**src/rtl/flow_hash_gen.sv**
```systemverilog
// flow_hash_gen: canonicalises a 96-bit flow key to the data direction and
// hashes it with two independent 32-bit CRCs (32 key bits per cycle), then
// hands {is_ack, tuple, index_0, index_1} to the Bloom-filter hash FIFO.
// index_1 is forced to differ from index_0 so the two filter probes never
// land on the same SRAM word.

module flow_hash_gen #(
  parameter int SRAM_ADDR_WIDTH = 19,
  parameter int TUPLE_WIDTH     = 96,
  parameter int CNT_WIDTH       = 32
) (
  input  logic                       clk,
  input  logic                       reset,       // async, active-low
  input  logic [TUPLE_WIDTH-1:0]     in_tuple,
  input  logic                       in_is_ack,
  input  logic                       in_vld,
  output logic                       in_rdy,
  output logic                       is_ack,
  output logic [TUPLE_WIDTH-1:0]     tuple,
  output logic [SRAM_ADDR_WIDTH-1:0] index_0,
  output logic [SRAM_ADDR_WIDTH-1:0] index_1,
  output logic                       out_wr,
  input  logic                       out_rdy,
  output logic [CNT_WIDTH-1:0]       num_hashed,
  output logic [CNT_WIDTH-1:0]       num_collide
);

  localparam logic [31:0] POLY_A   = 32'h04C1_1DB7;
  localparam logic [31:0] POLY_B   = 32'h1EDC_6F41;
  localparam logic [31:0] CRC_INIT = 32'hFFFF_FFFF;

  localparam logic [CNT_WIDTH-1:0]       CNT_ONE = {{(CNT_WIDTH-1){1'b0}}, 1'b1};
  localparam logic [SRAM_ADDR_WIDTH-1:0] IDX_ONE = {{(SRAM_ADDR_WIDTH-1){1'b0}}, 1'b1};

  typedef enum logic [2:0] {
    S_IDLE = 3'd0,
    S_H0   = 3'd1,
    S_H1   = 3'd2,
    S_H2   = 3'd3,
    S_OUT  = 3'd4
  } state_t;

  // One 32-bit-parallel CRC step, MSB of the data word first, no reflection.
  // The loop unrolls into a pure XOR network.
  function automatic logic [31:0] crc32_step(input logic [31:0] crc_in,
                                             input logic [31:0] data,
                                             input logic [31:0] poly);
    logic [31:0] crc;
    logic        fb;
    crc = crc_in;
    for (int i = 31; i >= 0; i--) begin
      fb  = crc[31] ^ data[i];
      crc = {crc[30:0], 1'b0} ^ (fb ? poly : 32'h0);
    end
    return crc;
  endfunction

  // State and datapath registers
  state_t                     r_state;
  state_t                     w_state_nxt;
  logic [TUPLE_WIDTH-1:0]     r_key;
  logic                       r_key_ack;
  logic [31:0]                r_crc_a;
  logic [31:0]                r_crc_b;
  logic                       r_is_ack;
  logic [TUPLE_WIDTH-1:0]     r_tuple;
  logic [SRAM_ADDR_WIDTH-1:0] r_index_0;
  logic [SRAM_ADDR_WIDTH-1:0] r_index_1;
  logic                       r_collide;
  logic [CNT_WIDTH-1:0]       r_num_hashed;
  logic [CNT_WIDTH-1:0]       r_num_collide;

  // Combinational signals
  logic                       w_in_rdy;
  logic                       w_out_wr;
  logic                       w_accept;
  logic [TUPLE_WIDTH-1:0]     w_canon_key;
  logic [31:0]                w_word;
  logic [31:0]                w_crc_a_nxt;
  logic [31:0]                w_crc_b_nxt;
  logic [SRAM_ADDR_WIDTH-1:0] w_index_0;
  logic [SRAM_ADDR_WIDTH-1:0] w_raw1;
  logic [SRAM_ADDR_WIDTH-1:0] w_index_1;
  logic                       w_collide;

  // An ACK travels the reverse direction: swap IPs and ports so both
  // directions of a flow hash to the same filter entries.
  assign w_canon_key = in_is_ack
                     ? {in_tuple[63:32], in_tuple[95:64], in_tuple[15:0], in_tuple[31:16]}
                     : in_tuple;

  assign w_accept = w_in_rdy & in_vld;

  // Select the key word hashed in the current H state.
  always_comb begin
    w_word = r_key[95:64];
    unique case (r_state)
      S_H1:    w_word = r_key[63:32];
      S_H2:    w_word = r_key[31:0];
      default: w_word = r_key[95:64];
    endcase
  end

  assign w_crc_a_nxt = crc32_step(r_crc_a, w_word, POLY_A);
  assign w_crc_b_nxt = crc32_step(r_crc_b, w_word, POLY_B);

  // Final indices are taken from the CRC values produced in H2.
  assign w_index_0 = ~w_crc_a_nxt[SRAM_ADDR_WIDTH-1:0];
  assign w_raw1    = ~w_crc_b_nxt[SRAM_ADDR_WIDTH-1:0];
  assign w_collide = (w_raw1 == w_index_0);
  assign w_index_1 = w_collide ? (w_raw1 ^ IDX_ONE) : w_raw1;

  // FSM state register.
  // NOTE: clocked blocks use non-blocking (<=) so every register samples
  // pre-edge values; blocking (=) here would create order-dependent races.
  always_ff @(posedge clk or negedge reset) begin
    if (!reset) r_state <= S_IDLE;
    else        r_state <= w_state_nxt;
  end

  // FSM next-state and handshake outputs.
  // NOTE: every output of this block gets a default first; a path that
  // leaves one unassigned would infer a latch.
  always_comb begin
    w_state_nxt = r_state;
    w_in_rdy    = 1'b0;
    w_out_wr    = 1'b0;
    unique case (r_state)
      S_IDLE: begin
        w_in_rdy = 1'b1;
        if (in_vld) w_state_nxt = S_H0;
      end
      S_H0: w_state_nxt = S_H1;
      S_H1: w_state_nxt = S_H2;
      S_H2: w_state_nxt = S_OUT;
      S_OUT: begin
        w_out_wr = out_rdy;
        if (out_rdy) w_state_nxt = S_IDLE;
      end
      default: w_state_nxt = S_IDLE;
    endcase
  end

  // Latch the canonical key and its ACK flag when a key is accepted.
  always_ff @(posedge clk or negedge reset) begin
    if (!reset) begin
      r_key     <= '0;
      r_key_ack <= 1'b0;
    end else if (w_accept) begin
      r_key     <= w_canon_key;
      r_key_ack <= in_is_ack;
    end
  end

  // CRC accumulators: seeded on accept, stepped once per H state.
  always_ff @(posedge clk or negedge reset) begin
    if (!reset) begin
      r_crc_a <= CRC_INIT;
      r_crc_b <= CRC_INIT;
    end else if (w_accept) begin
      r_crc_a <= CRC_INIT;
      r_crc_b <= CRC_INIT;
    end else if (r_state == S_H0 || r_state == S_H1 || r_state == S_H2) begin
      r_crc_a <= w_crc_a_nxt;
      r_crc_b <= w_crc_b_nxt;
    end
  end

  // Result registers: loaded on the H2->OUT edge, held through OUT.
  always_ff @(posedge clk or negedge reset) begin
    if (!reset) begin
      r_is_ack  <= 1'b0;
      r_tuple   <= '0;
      r_index_0 <= '0;
      r_index_1 <= '0;
      r_collide <= 1'b0;
    end else if (r_state == S_H2) begin
      r_is_ack  <= r_key_ack;
      r_tuple   <= r_key;
      r_index_0 <= w_index_0;
      r_index_1 <= w_index_1;
      r_collide <= w_collide;
    end
  end

  // Statistics: both counters move on the edge that ends the out_wr cycle.
  always_ff @(posedge clk or negedge reset) begin
    if (!reset) begin
      r_num_hashed  <= '0;
      r_num_collide <= '0;
    end else if (w_out_wr) begin
      r_num_hashed <= r_num_hashed + CNT_ONE;
      if (r_collide && (r_num_collide != '1)) r_num_collide <= r_num_collide + CNT_ONE;
    end
  end

  assign in_rdy      = w_in_rdy;
  assign out_wr      = w_out_wr;
  assign is_ack      = r_is_ack;
  assign tuple       = r_tuple;
  assign index_0     = r_index_0;
  assign index_1     = r_index_1;
  assign num_hashed  = r_num_hashed;
  assign num_collide = r_num_collide;

endmodule

```
**config.mk**
```make
export PLATFORM = asap7
export DESIGN_NAME = flow_hash_gen
export DESIGN_NICKNAME = d
export VERILOG_FILES = /design/src/rtl/flow_hash_gen.sv
export SDC_FILE = /design/constraint.sdc
export NUM_CORES = 1
export LEC_CHECK = 0
export BUFFER_PORTS_ARGS = -buffer_cell BUFx3_ASAP7_75t_R
export CAP_MARGIN = 20
export CORE_MARGIN = 0.5
export CORE_UTILIZATION = 40
export CORNER = TC
export DETAILED_ROUTE_END_ITERATION = 10
export GPL_ROUTABILITY_DRIVEN = 0
export PLACE_DENSITY = 0.6
export SYNTH_ARGS = -nofsm -noshare
export SYNTH_HDL_FRONTEND = slang
export SYNTH_SLANG_ARGS = --single-unit
```
**constraint.sdc**
```tcl
# times in ps, capacitances in fF
create_clock -name clk -period 1225 [get_ports clk]
set_input_delay 245 -clock clk [delete_from_list [all_inputs] [get_ports clk]]
set_output_delay 245 -clock clk [all_outputs]
set_load 3 [all_outputs]
```
After elaboration in Yosys (flattened, before gate mapping)
Index checks and enable logic that the tools add are counted.
Word-level totals
  latch bits: 0
  register bits after elaboration: 364
  memories: 0
  bits in writable memories: 0
  memory bits (read-only): 0
  output and inout port bits: 201
Operators by class
  reduce and logical (&&, ||, !) cells: 7
  mux-type cells: 76
  $add $sub $neg: 2
  divide/modulo/power cells: 0
  $lt $le $gt $ge: 0
  bitwise operators: 132
  shifts and indexed selects: 0
  equal/unequal tests: 8
  multiply operators: 0
Operator list (count)
  bitwise XOR 32 x 27 -> 32 bit: 32
  bitwise XOR 32 x 29 -> 32 bit: 32
  2-to-1 mux 29 bit: 32
  2-to-1 mux 27 bit: 32
  2-to-1 mux 32 bit: 4
  2-to-1 mux 96 bit: 1
  adder 32 x 1 -> 32 bit, second input constant: 2
  case mux 32 bit (2 select lines): 1
  bitwise XOR 1 bit: 64
  inverter 19 bit: 2
  inequality test 32 bit, second input constant: 1
  == test 19 bit: 1
  case mux 3 bit (5 select lines): 1
  == test 3 x 2 -> 1 bit, second input constant: 2
  2-to-1 mux 3 bit: 2
  inequality test 2 bit, second input constant: 2
  AND reduction 2 bit: 2
  == test 3 x 1 -> 1 bit, second input constant: 1
  == test 3 bit, second input constant: 1
  logical NOT 3 bit: 1
  2-to-1 mux 1 bit: 3
  logical OR 1 bit: 2
  nonzero test 2 bit: 1
  AND 1 bit: 1
  2 further kinds: 2

Longest topological paths before layout
Gate-level depths: netlist of run 1.
  depth in word-level cells: 101
  depth in mapped cells: 28
  depth with buffers taken out: 22

Worst setup path before layout of run 1
Ideal clock, no wire load.
  path type: flip-flop to flip-flop
  start: register r_state[0]
  end: register r_index_1[0] (netlist: index_1[0])
  data arrival time: 967.5 ps
  clock period less this slack: 976.0 ps
  stages on the path, launching flop included: 25
  data required time: 1216.5 ps
  buffers on the path: 2
  path slack: 249.0 ps
  cell sequence: DFFASRHQNx1 -> BUFx2 -> AND2x2 -> AO21x1 -> AO211x2 -> OA211x2 -> OR4x1 -> BUFx6f -> OA211x2 -> OR4x1 -> AO22x2 -> OA211x2 -> OR3x1 -> OA211x2 -> OR4x1 -> AND2x4 -> XNOR2x1 -> XOR2x2 -> XNOR2x1 -> XNOR2x1 -> OR3x1 -> AND3x1 -> OR5x1 -> OR5x1 -> OA211x2
On the way
  longest elaborated chain between the ends: 53
  elaborated cells on any way between the ends: 200
  those cells by class: eq/ne (3); mux (66); bitwise (131)
Ends and longest elaborated chain
  from (decl): line 59  | state_t r_state;
  from (signal assigned): line 118  | else r_state <= w_state_nxt;
  == test 3 x 2 -> 1 bit, on equally long branches: line 97, 177
  case mux 32 bit (2 select lines): line 97  | unique case (r_state)
  bitwise XOR 1 bit: line 52  | fb = crc[31] ^ data[i];
  2-to-1 mux 29 bit: line 53  | crc = {crc[30:0], 1'b0} ^ (fb ? poly : 32'h0);
  bitwise XOR 32 x 29 -> 32 bit (4 in series): line 53
  bitwise XOR 1 bit / bitwise XOR 32 x 29 -> 32 bit (equally long branches): line 52, 53
  2-to-1 mux 29 bit (tied with other cells): line 53
  bitwise XOR 32 x 29 -> 32 bit (tied with other cells) (2 in series): line 53
  [... 32 more ...]
  bitwise XOR 32 x 29 -> 32 bit / bitwise XOR 1 bit (equally long branches): line 53, 52
  bitwise XOR 32 x 29 -> 32 bit (tied with other cells) (2 in series): line 53
  bitwise XOR 1 bit (tied with other cells): line 52
  2-to-1 mux 29 bit / bitwise XOR 32 x 29 -> 32 bit (equally long branches): line 53
  bitwise XOR 32 x 29 -> 32 bit: line 53
  inverter 19 bit: line 109  | assign w_raw1 = ~w_crc_b_nxt[SRAM_ADDR_WIDTH-1:0];
  == test 19 bit / inverter 1 bit (equally long branches)
  2-to-1 mux 1 bit: line 111  | assign w_index_1 = w_collide ? (w_raw1 ^ IDX_ONE) : w_raw1;
  to (signal assigned): line 181  | r_index_1 <= w_index_1;
  to (decl): line 68  | logic [SRAM_ADDR_WIDTH-1:0] r_index_1;
Several ways; a longest one is shown, not always the timed one.
A chain may end at the register's enable or synchronous reset.

Worst setup path after layout of run 1
  start: register r_state[1]
  end: register r_index_1[0] (netlist: index_1[0])
The elaborated chain is that of the path after synthesis.

==> flow_summary_export.csv, run 1 <==
group,metric,value,unit
sta,relSlewSlack,7.470,%
global_route,overflow,0,
global_route,grt-busiest-layer,"M2",
sta,rsz0062_at_grt,"no",
critical_path,crit_fanout,68,
global_route,grt_use_m4,2.150,%
cts,cts_setup_buffers,0,
cts,h-tree-depth,1,
global_route,grtUsagem2,28.39,%
critical_path,r2r_cells,23,
critical_path,cp-start-kind,"flop",
hold_path,hp-class,"flop to flop",
critical_path,r2r_slack,82,ps
sta,fmax,875.1,MHz
route,vias,30250,
route,first_iter_violations,519,
yosys,yosys_warnings,1,
cts,cts_hold_buf,0,
global_route,grt_max_degree,142,
final_layout,num_antenna_cells,0,
yosys,yosys_register_bits,364,
yosys,yosys.area_share.adder,0,%
global_route,grt_pass1_vias,25610,
yosys,ys_top_cells_by_area,"DFFASRHQNx1, XNOR2x2, AO211x2",
critical_path,timing.rr.end,"index_1[0]$_DFFE_PN0P_",
final_layout,areaGrowthSynthToFinish,12.11,%
floorplan,die_h,33.81,um
route,drc,0,
sta,finalSetupTns,0,ps
final_layout,layout-drive-gt1-share,42.80,%
sta,slew_violations,0,
yosys,synth_top_cell_by_area,"DFFASRHQNx1",
yosys,syn_area,430.5,um^2
yosys,synth_xor_area_share,20.95,%
floorplan,io_pins,302,
cts,cts_tree,"built",
sta,tightest_slew,296.1,ps
floorplan,initial_utilization,40.27,%
global_route,m3_usage,23.36,%
cts,clkTransAtPathRegs,18,ps
critical_path,cp.required,1311,ps
critical_path,worstSetupPathType,"flop to flop",
route,detail_route.wl_per_cell,2.887,um
cts,cts.path.max_buffers,3,
yosys,synth_comb_area_leader,"compound AO/OA/AOI/OAI gates",
sta,hold_violations,0,
floorplan,die_x,33.81,um
cts,cts_root_buffer,"BUFx8",
route,viasPerCell,7.800,
floorplan,fp-row-count,121,
job,max_cap_viol_count,0,
hold_path,hp-start,"r_crc_a[1]$_DFFE_PN1P_",
critical_path,r2r_start,"r_state[1]$_DFFE_PN0P_",
hold_path,hold_end,"r_crc_a[1]$_DFFE_PN1P_",
placed_design,post-dp-hpwl,8834,um
yosys,synth.top_cell.area_share,32.05,%
yosys,ys_types,42,
sta,finalSetupViolCount,0,
critical_path,cp.arrival,1229,ps
route,first_pass_iters,4,
outcome,status,"completed",
yosys,synth_common_cells,"XNOR2x2, DFFASRHQNx1, INVx1, NAND2x1, OA211x2",
placed_design,port_buffers,301,
route,detail-route-antenna-nets,0,
global_route,grt_usage,11.38,%
floorplan,coreArea,1069,um^2
yosys,synth_compound_area_share,26.79,%
yosys,async_flop_share,100.0,%
yosys,synth.most_common_cell,"XNOR2x2",
yosys,yosys.area_share.simple,14.33,%
cts,cts-buffers-inserted,22,
global_route,grt_pass1_wl,16070,um
cts,cts_resized,0,
cts,cts.sinks,364,
yosys,synthFlopType,"DFFASRHQNx1",
sta,min_period,1143,ps
yosys,ys_seq_area_share,32.05,%
sta,clock-skew-final,13.64,ps
sta,period_share,93.29,%
hold_path,hold_depth,1,
floorplan,die_area,1143,um^2
cts,clk_latency,101,ps
route,routed_wirelength,11200,um
final_layout,fillers,5474,
yosys,synthCells,2983,
yosys,syn_avg_cell_area,0.1443,um^2
final_layout,nets,3660,
critical_path,cp-end-kind,"flop",
-- per-stage QoR --
| step | cells | instance area (um^2) | setup slack (ps) | hold slack [ps] | utilization [%] |
|---|---|---|---|---|---|
| final | 3878 | 482.7 | 82.24 | 58.43 | 45.15 |
| after global routing | 3878 | 482.7 | 57.21 | 59.40 | 45.15 |
| after CTS | 3877 | 482.2 | 95.23 | 58.67 | 45.11 |
| after detailed placement | 3837 | 473.4 | 98.23 | 59.04 | 44.28 |
| after global placement | 3837 | 473.4 | 111.4 | 58.53 | 44.28 |
| after floorplan | 3346 | 446.4 | 249.0 | 57.14 | - |
-- worst max-delay path, cell delays in order, from the launching register on --
cell and delay [ps]:
DFFASRHQNx1 75, INVx5 33, AND2x4 80, BUFx3 59, AO211x2 43, AOI22x1 19, OR4x1 75, OA211x2 59
OR4x1 54, AND2x2 34, AO21x1 33, AO22x1 46, OA211x2 51, OR4x1 53, AND2x4 31, XNOR2x1 30
XOR2x2 52, XNOR2x1 48, XNOR2x1 46, OR3x1 50, AND3x1 23, OR5x1 41, OR5x1 47, OA211x2 39
-- flip-flops by register name, summed over array words and instances, names as in the netlist --
signal / cells
index_1: 19
r_collide: 1
r_key_ack: 1
index_0: 19
r_key: 96
r_crc_a: 32
is_ack: 1
tuple: 96
r_crc_b: 32
num_hashed: 32
num_collide: 32
r_state: 3
-- kinds of logic (layout without fill, tap and decap cells) --
group	Yosys count	in the layout
other cells	1	364
compound gates	912	912
flops	364	364
simple gates	671	671
xor+xnor	562	562
buf+inv	473	702
-- metal layers --
layer | vias to the layer above | routed length, um | share of wire (%)
M7 | - | 0 | 0
M6 | 0 | 0 | 0
M5 | 0 | 218 | 1.9
M4 | 218 | 928 | 8.3
M3 | 1679 | 5542 | 50
M2 | 17410 | 4505 | 40
M1 | 10950 | - | -
-- cells in the final DEF (no fill, tap or decap), types with 16 or more instances in the layout --
master / instances
NAND2x1: 247
AND3x1: 52
OR4x1: 41
XNOR2x2: 448
AO211x2: 97
AOI211x1: 29
BUFx16f: 20
BUFx3: 311
DFFASRHQNx1: 364
AND4x1: 29
AO21x1: 155
AO22x1: 21
AND2x2: 151
INVx1: 340
AOI21x1: 144
OR2x2: 16
OA21x2: 169
AOI22x1: 77
TIEHIx1: 364
XOR2x2: 111
OA211x2: 170
OR3x1: 90
OAI21x1: 28
-- layout make-up --
| cell class | count | area [um^2] | area share (%) |
|---|---|---|---|
| inverters | 342 | 15.03 | 3.114 |
| well taps | 303 | 8.835 | 1.830 |
| multi-input cells | 2145 | 267.2 | 55.36 |
| tie cells | 364 | 15.92 | 3.299 |
| repair buffers | 320 | 28.87 | 5.981 |
| flip-flops and latches | 364 | 138.0 | 28.59 |
| clock buffers | 31 | 7.786 | 1.613 |
| clock inverters | 9 | 1.035 | 0.2145 |
-- worst max-delay path by stage --
stage                                      start                     end  slack, ps  cells past startpoint
final                     r_state[1]$_DFFE_PN0P_  index_1[0]$_DFFE_PN0P_         82                     23
after detailed placement  r_state[1]$_DFFE_PN0P_  index_1[0]$_DFFE_PN0P_         98                     23
after CTS                 r_state[1]$_DFFE_PN0P_  index_1[0]$_DFFE_PN0P_         95                     23
after global placement    r_state[1]$_DFFE_PN0P_  index_1[0]$_DFFE_PN0P_        111                     23
after global routing      r_state[1]$_DFFE_PN0P_  index_1[0]$_DFFE_PN0P_         57                     23
after floorplan           r_state[0]$_DFFE_PN0P_  index_1[0]$_DFFE_PN0P_        249                     24
Power of run 1 is left out: the tool's default activity adds up to more than one toggle a clock period on the data nets, which glitch-free logic cannot reach.
==> inputs of run 2 (changes only) <==
==> constraint.sdc (replaced) <==
# times in ps, capacitances in fF
create_clock -name clk -period 1452 [get_ports clk]
set_input_delay 290.4 -clock clk [delete_from_list [all_inputs] [get_ports clk]]
set_output_delay 290.4 -clock clk [all_outputs]
set_load 3 [all_outputs]
==> flow_summary_export.csv, run 2 (synthesized netlist as in run 1, its figures left out) <==
group,metric,value,unit
outcome,status,"complete, but fails checks",
outcome,violations,"slew limit",
sta,hold_violations,0,
final_layout,layout-drive-gt1-share,42.78,%
sta,finalSetupViolCount,0,
sta,period_share,83.77,%
route,detail-route-antenna-nets,0,
floorplan,io_pins,302,
critical_path,cp-start-kind,"flop",
route,first_iter_violations,635,
global_route,grt_pass1_vias,25550,
placed_design,post-dp-hpwl,8737,um
final_layout,final_common_cell,"XNOR2x2",
floorplan,fp-row-count,121,
cts,cts_root_buffer,"BUFx8",
global_route,grt_pass1_wl,16040,um
route,vias,30380,
critical_path,cp.required,1540,ps
sta,fmax,822.1,MHz
cts,clk_latency,101,ps
final_layout,fillers,5440,
critical_path,r2r_slack,236,ps
critical_path,r2r_cells,23,
critical_path,cp-end-kind,"flop",
final_layout,regArea,138.0,um^2
route,first_pass_iters,4,
route,detail_route.wl_per_cell,2.875,um
cts,cts_resized,0,
sta,finalSetupTns,0,ps
sta,relSlewSlack,-26.76,%
critical_path,critPathMaxStageDelay,90,ps
floorplan,coreArea,1069,um^2
critical_path,timing.rr.end,"index_1[0]$_DFFE_PN0P_",
global_route,overflow,0,
cts,cts_tree,"built",
route,wl_m3,5518,um
final_layout,nets,3660,
hold_path,hold_end,"r_crc_a[22]$_DFFE_PN1P_",
sta,min_period,1216,ps
floorplan,die_x,33.81,um
sta,tightest_slew,405.6,ps
hold_path,hp-class,"flop to flop",
cts,cts_hold_buf,0,
critical_path,cp.buffers_inverters,2,
critical_path,critical_path.top_delay_family,"simple AND/OR/NAND/NOR gates",
hold_path,hp-start,"r_crc_a[22]$_DFFE_PN1P_",
final_layout,num_antenna_cells,0,
final_layout,areaGrowthSynthToFinish,12.10,%
global_route,grt_max_degree,158,
critical_path,cp_common_cell,"OA211x2",
final_layout,fin_area,482.6,um^2
sta,holdWs,58.32,ps
floorplan,initial_utilization,40.27,%
route,m4_length,863,um
critical_path,path_cells,"BUFx3 > INVx5 > AND2x4 > AOI211x1 > OA211x2 > OR4x1 > OA211x2 > OR4x1 > AND2x2 > AO21x1 > AO22x1 > OA211x2 > OR4x1 > AND2x4 > XNOR2x1 > XOR2x2 > XNOR2x1 > XNOR2x1 > OR3x1 > AND3x1 > OR5x1 > OR5x1 > OA211x2",
critical_path,r2r_start,"r_state[1]$_DFFE_PN0P_",
hold_path,hold_depth,1,
cts,h-tree-depth,1,
global_route,grt_usage,11.35,%
route,routed_wirelength,11150,um
sta,clock-skew-final,14.41,ps
placed_design,dpl.cell_count,3837,
cts,cts.path.max_buffers,3,
cts,cts_setup_buffers,0,
critical_path,crit_fanout,84,
final_layout,multiInputGateArea,267.2,um^2
sta,rsz0062_at_grt,"no",
critical_path,crit_slowest_cell,"AND2x4",
route,wl_m2,4525,um
placed_design,placedInstanceArea,473.3,um^2
final_layout,layout_common_cells,"XNOR2x2, DFFASRHQNx1, TIEHIx1, INVx1, BUFx3",
sta,slew_violations,78,
job,max_cap_viol_count,0,
floorplan,die_area,1143,um^2
route,drc,0,
placed_design,port_buffers,301,
cts,cts-buffers-inserted,23,
cts,clkTransAtPathRegs,18,ps
critical_path,cp.arrival,1305,ps
critical_path,worstSetupPathType,"flop to flop",
floorplan,die_h,33.81,um
final_layout,final_cells,3877,
route,viasPerCell,7.836,
cts,cts.sinks,364,
-- run 2: area by class of cell --
class                           instances  share of cell area (%)
Tie cell                              364                   3.299
Tap cell                              303                   1.831
Sequential cell                       364                   28.59
Clock buffer                           28                   1.595
Clock inverter                         12                  0.3504
Timing Repair Buffer                  319                   5.854
Inverter                              342                   3.115
Multi-Input combinational cell       2145                   55.37
-- run 2: worst max-delay path by stage --
stage                           startpoint                endpoint  slack [ps]  cells after the start
floorplan           r_state[0]$_DFFE_PN0P_  index_1[0]$_DFFE_PN0P_         476                     24
global placement    r_state[1]$_DFFE_PN0P_  index_1[0]$_DFFE_PN0P_         287                     23
detailed placement  r_state[1]$_DFFE_PN0P_  index_1[0]$_DFFE_PN0P_         274                     23
CTS                 r_state[1]$_DFFE_PN0P_  index_1[0]$_DFFE_PN0P_         269                     23
finish              r_state[1]$_DFFE_PN0P_  index_1[0]$_DFFE_PN0P_         236                     23
global route        r_state[1]$_DFFE_PN0P_  index_1[0]$_DFFE_PN0P_         221                     23
-- run 2: metrics by stage --
stage	setup WS (ps)	util, %
global placement	286.9	44.27
floorplan	476.0	-
global route	220.8	45.15
CTS	269.2	45.15
finish	235.7	45.15
detailed placement	273.9	44.27
-- run 2: metal layers --
metal	vias to the layer above	part of all wire, %	track usage, %
M1	10950	-	-
M2	17600	41	28.28
M3	1620	50	23.22
M4	210	7.7	2.140
M5	0	2.1	1.689
M6	0	0	0
M7	-	0	0
Power of run 2 is left out for the same reason.
==> inputs of run 3 (changes only) <==
==> constraint.sdc (replaced) <==
# times in ps, capacitances in fF
create_clock -name clk -period 1198 [get_ports clk]
set_input_delay 239.6 -clock clk [delete_from_list [all_inputs] [get_ports clk]]
set_output_delay 239.6 -clock clk [all_outputs]
set_load 3 [all_outputs]
==> flow_summary_export.csv, run 3 (synthesized netlist as in run 1, its figures left out) <==
group,metric,value,unit
critical_path,cp_common_cell,"OA211x2",
sta,period_share,94.34,%
cts,cts.sinks,364,
critical_path,path_cells,"INVx5 > AND2x4 > AOI211x1 > OA211x2 > OR4x1 > OA211x2 > OR4x1 > AND2x2 > AO21x1 > AO22x1 > OA211x2 > OR4x1 > AND2x4 > XNOR2x1 > XOR2x2 > XNOR2x1 > XNOR2x1 > OR3x1 > AND3x1 > OR5x1 > OR5x1 > OA211x2",
global_route,overflow,0,
cts,h-tree-depth,1,
floorplan,initial_utilization,40.27,%
sta,slew_violations,0,
cts,cts_hold_buf,0,
job,max_cap_viol_count,0,
cts,cts.path.max_buffers,3,
critical_path,r2r_cells,22,
critical_path,crit_fanout,57,
critical_path,cp.arrival,1218,ps
critical_path,crit_start,"r_state[1]$_DFFE_PN0P_",
critical_path,cp-start-kind,"flop",
critical_path,cp.depth,22,
placed_design,post-dp-hpwl,8798,um
final_layout,num_antenna_cells,0,
floorplan,die_area,1143,um^2
route,drc,0,
sta,clock-skew-final,12.19,ps
global_route,grt_pass1_wl,16130,um
critical_path,critPathMaxStageDelay,75,ps
sta,min_period,1130,ps
route,first_iter_violations,722,
critical_path,critical_path.top_delay_family,"simple AND/OR/NAND/NOR gates",
final_layout,nets,3664,
floorplan,die_x,33.81,um
critical_path,worstSetupPathType,"flop to flop",
sta,rsz0062_at_grt,"no",
critical_path,r2r_start,"r_state[1]$_DFFE_PN0P_",
floorplan,die_h,33.81,um
critical_path,r2r_slack,68,ps
global_route,grt_max_degree,133,
hold_path,hp-class,"flop to flop",
placed_design,port_buffers,301,
critical_path,crit_slowest_cell,"DFFASRHQNx1",
sta,tightest_slew,311.6,ps
sta,relSlewSlack,2.625,%
final_layout,final_common_cell,"XNOR2x2",
cts,cts_tree,"built",
floorplan,io_pins,302,
cts,cts_root_buffer,"BUFx8",
cts,clkTransAtPathRegs,16,ps
route,detail_route.wl_per_cell,2.898,um
cts,cts-buffers-inserted,23,
cts,clk_latency,100,ps
placed_design,placedInstanceArea,473.6,um^2
route,first_pass_iters,5,
final_layout,final_util,45.26,%
sta,finalSetupViolCount,0,
final_layout,layout-drive-gt1-share,42.86,%
cts,cts_setup_buffers,0,
critical_path,timing.rr.end,"index_1[0]$_DFFE_PN0P_",
global_route,grt_usage,11.43,%
critical_path,endpoint,"index_1[0]$_DFFE_PN0P_",
critical_path,cp.buffers_inverters,1,
final_layout,layout_common_cells,"XNOR2x2, DFFASRHQNx1, TIEHIx1, INVx1, BUFx3",
route,routed_wirelength,11250,um
global_route,grt_pass1_vias,25490,
critical_path,cp-end-kind,"flop",
sta,fmax,884.8,MHz
sta,hold_violations,0,
critical_path,cp.required,1285,ps
floorplan,fp-row-count,121,
final_layout,fin_area,483.9,um^2
cts,cts_resized,0,
floorplan,coreArea,1069,um^2
route,viasPerCell,7.893,
outcome,status,"completed",
final_layout,areaGrowthSynthToFinish,12.38,%
route,vias,30640,
sta,finalSetupTns,0,ps
route,detail-route-antenna-nets,0,
run 3: how the worst min path moves through the flow:
stage / from / endpoint / slack [ps] / cells after the start
CTS: r_crc_a[26]$_DFFE_PN1P_ / r_crc_a[26]$_DFFE_PN1P_ / 59 / 1
global placement: r_crc_a[22]$_DFFE_PN1P_ / r_crc_a[22]$_DFFE_PN1P_ / 58 / 1
global route: r_crc_a[22]$_DFFE_PN1P_ / r_crc_a[22]$_DFFE_PN1P_ / 60 / 1
finish: r_crc_a[22]$_DFFE_PN1P_ / r_crc_a[22]$_DFFE_PN1P_ / 58 / 1
detailed placement: r_crc_a[28]$_DFFE_PN1P_ / r_crc_a[28]$_DFFE_PN1P_ / 59 / 1
floorplan: r_crc_a[19]$_DFFE_PN1P_ / r_crc_a[19]$_DFFE_PN1P_ / 57 / 1
run 3: stage by stage:
step	worst slack (ps)	hold slack (ps)	cells
after floorplan	222.0	57.14	3346
after global placement	98.99	58.32	3839
after detailed placement	89.84	59.03	3839
after CTS	81.71	58.76	3880
after global routing	33.31	59.93	3882
final	67.79	58.39	3882
run 3: worst reg2reg max path: cells and delay by family (launching register included):
| family | cells | stage delay (ps) |
|---|---|---|
| and+or+nand+nor | 10 | 479 |
| AOI/OAI and AO/OA | 7 | 358 |
| xor gates and xnor gates | 4 | 178 |
| DFF | 1 | 75 |
| buffers and inverters | 1 | 33 |
run 3: final cells by class:
cell class / instances / area [um^2]
Timing Repair Buffer: 323 / 29.48
Multi-Input combinational cell: 2145 / 267.2
Clock inverter: 11 / 1.560
Tap cell: 303 / 8.835
Clock buffer: 30 / 7.815
Tie cell: 364 / 15.92
Sequential cell: 364 / 138.0
Inverter: 342 / 15.03
Fill cell: 5414 / 585.2
run 3: metal layers:
layer	GRT usage (%)	wire length [um]	vias up
M7	0	0	-
M6	0	0	0
M5	1.525	226	0
M4	1.897	887	210
M3	23.39	5590	1779
M2	28.88	4546	17700
M1	-	-	10960
Power of run 3 is left out for the same reason.
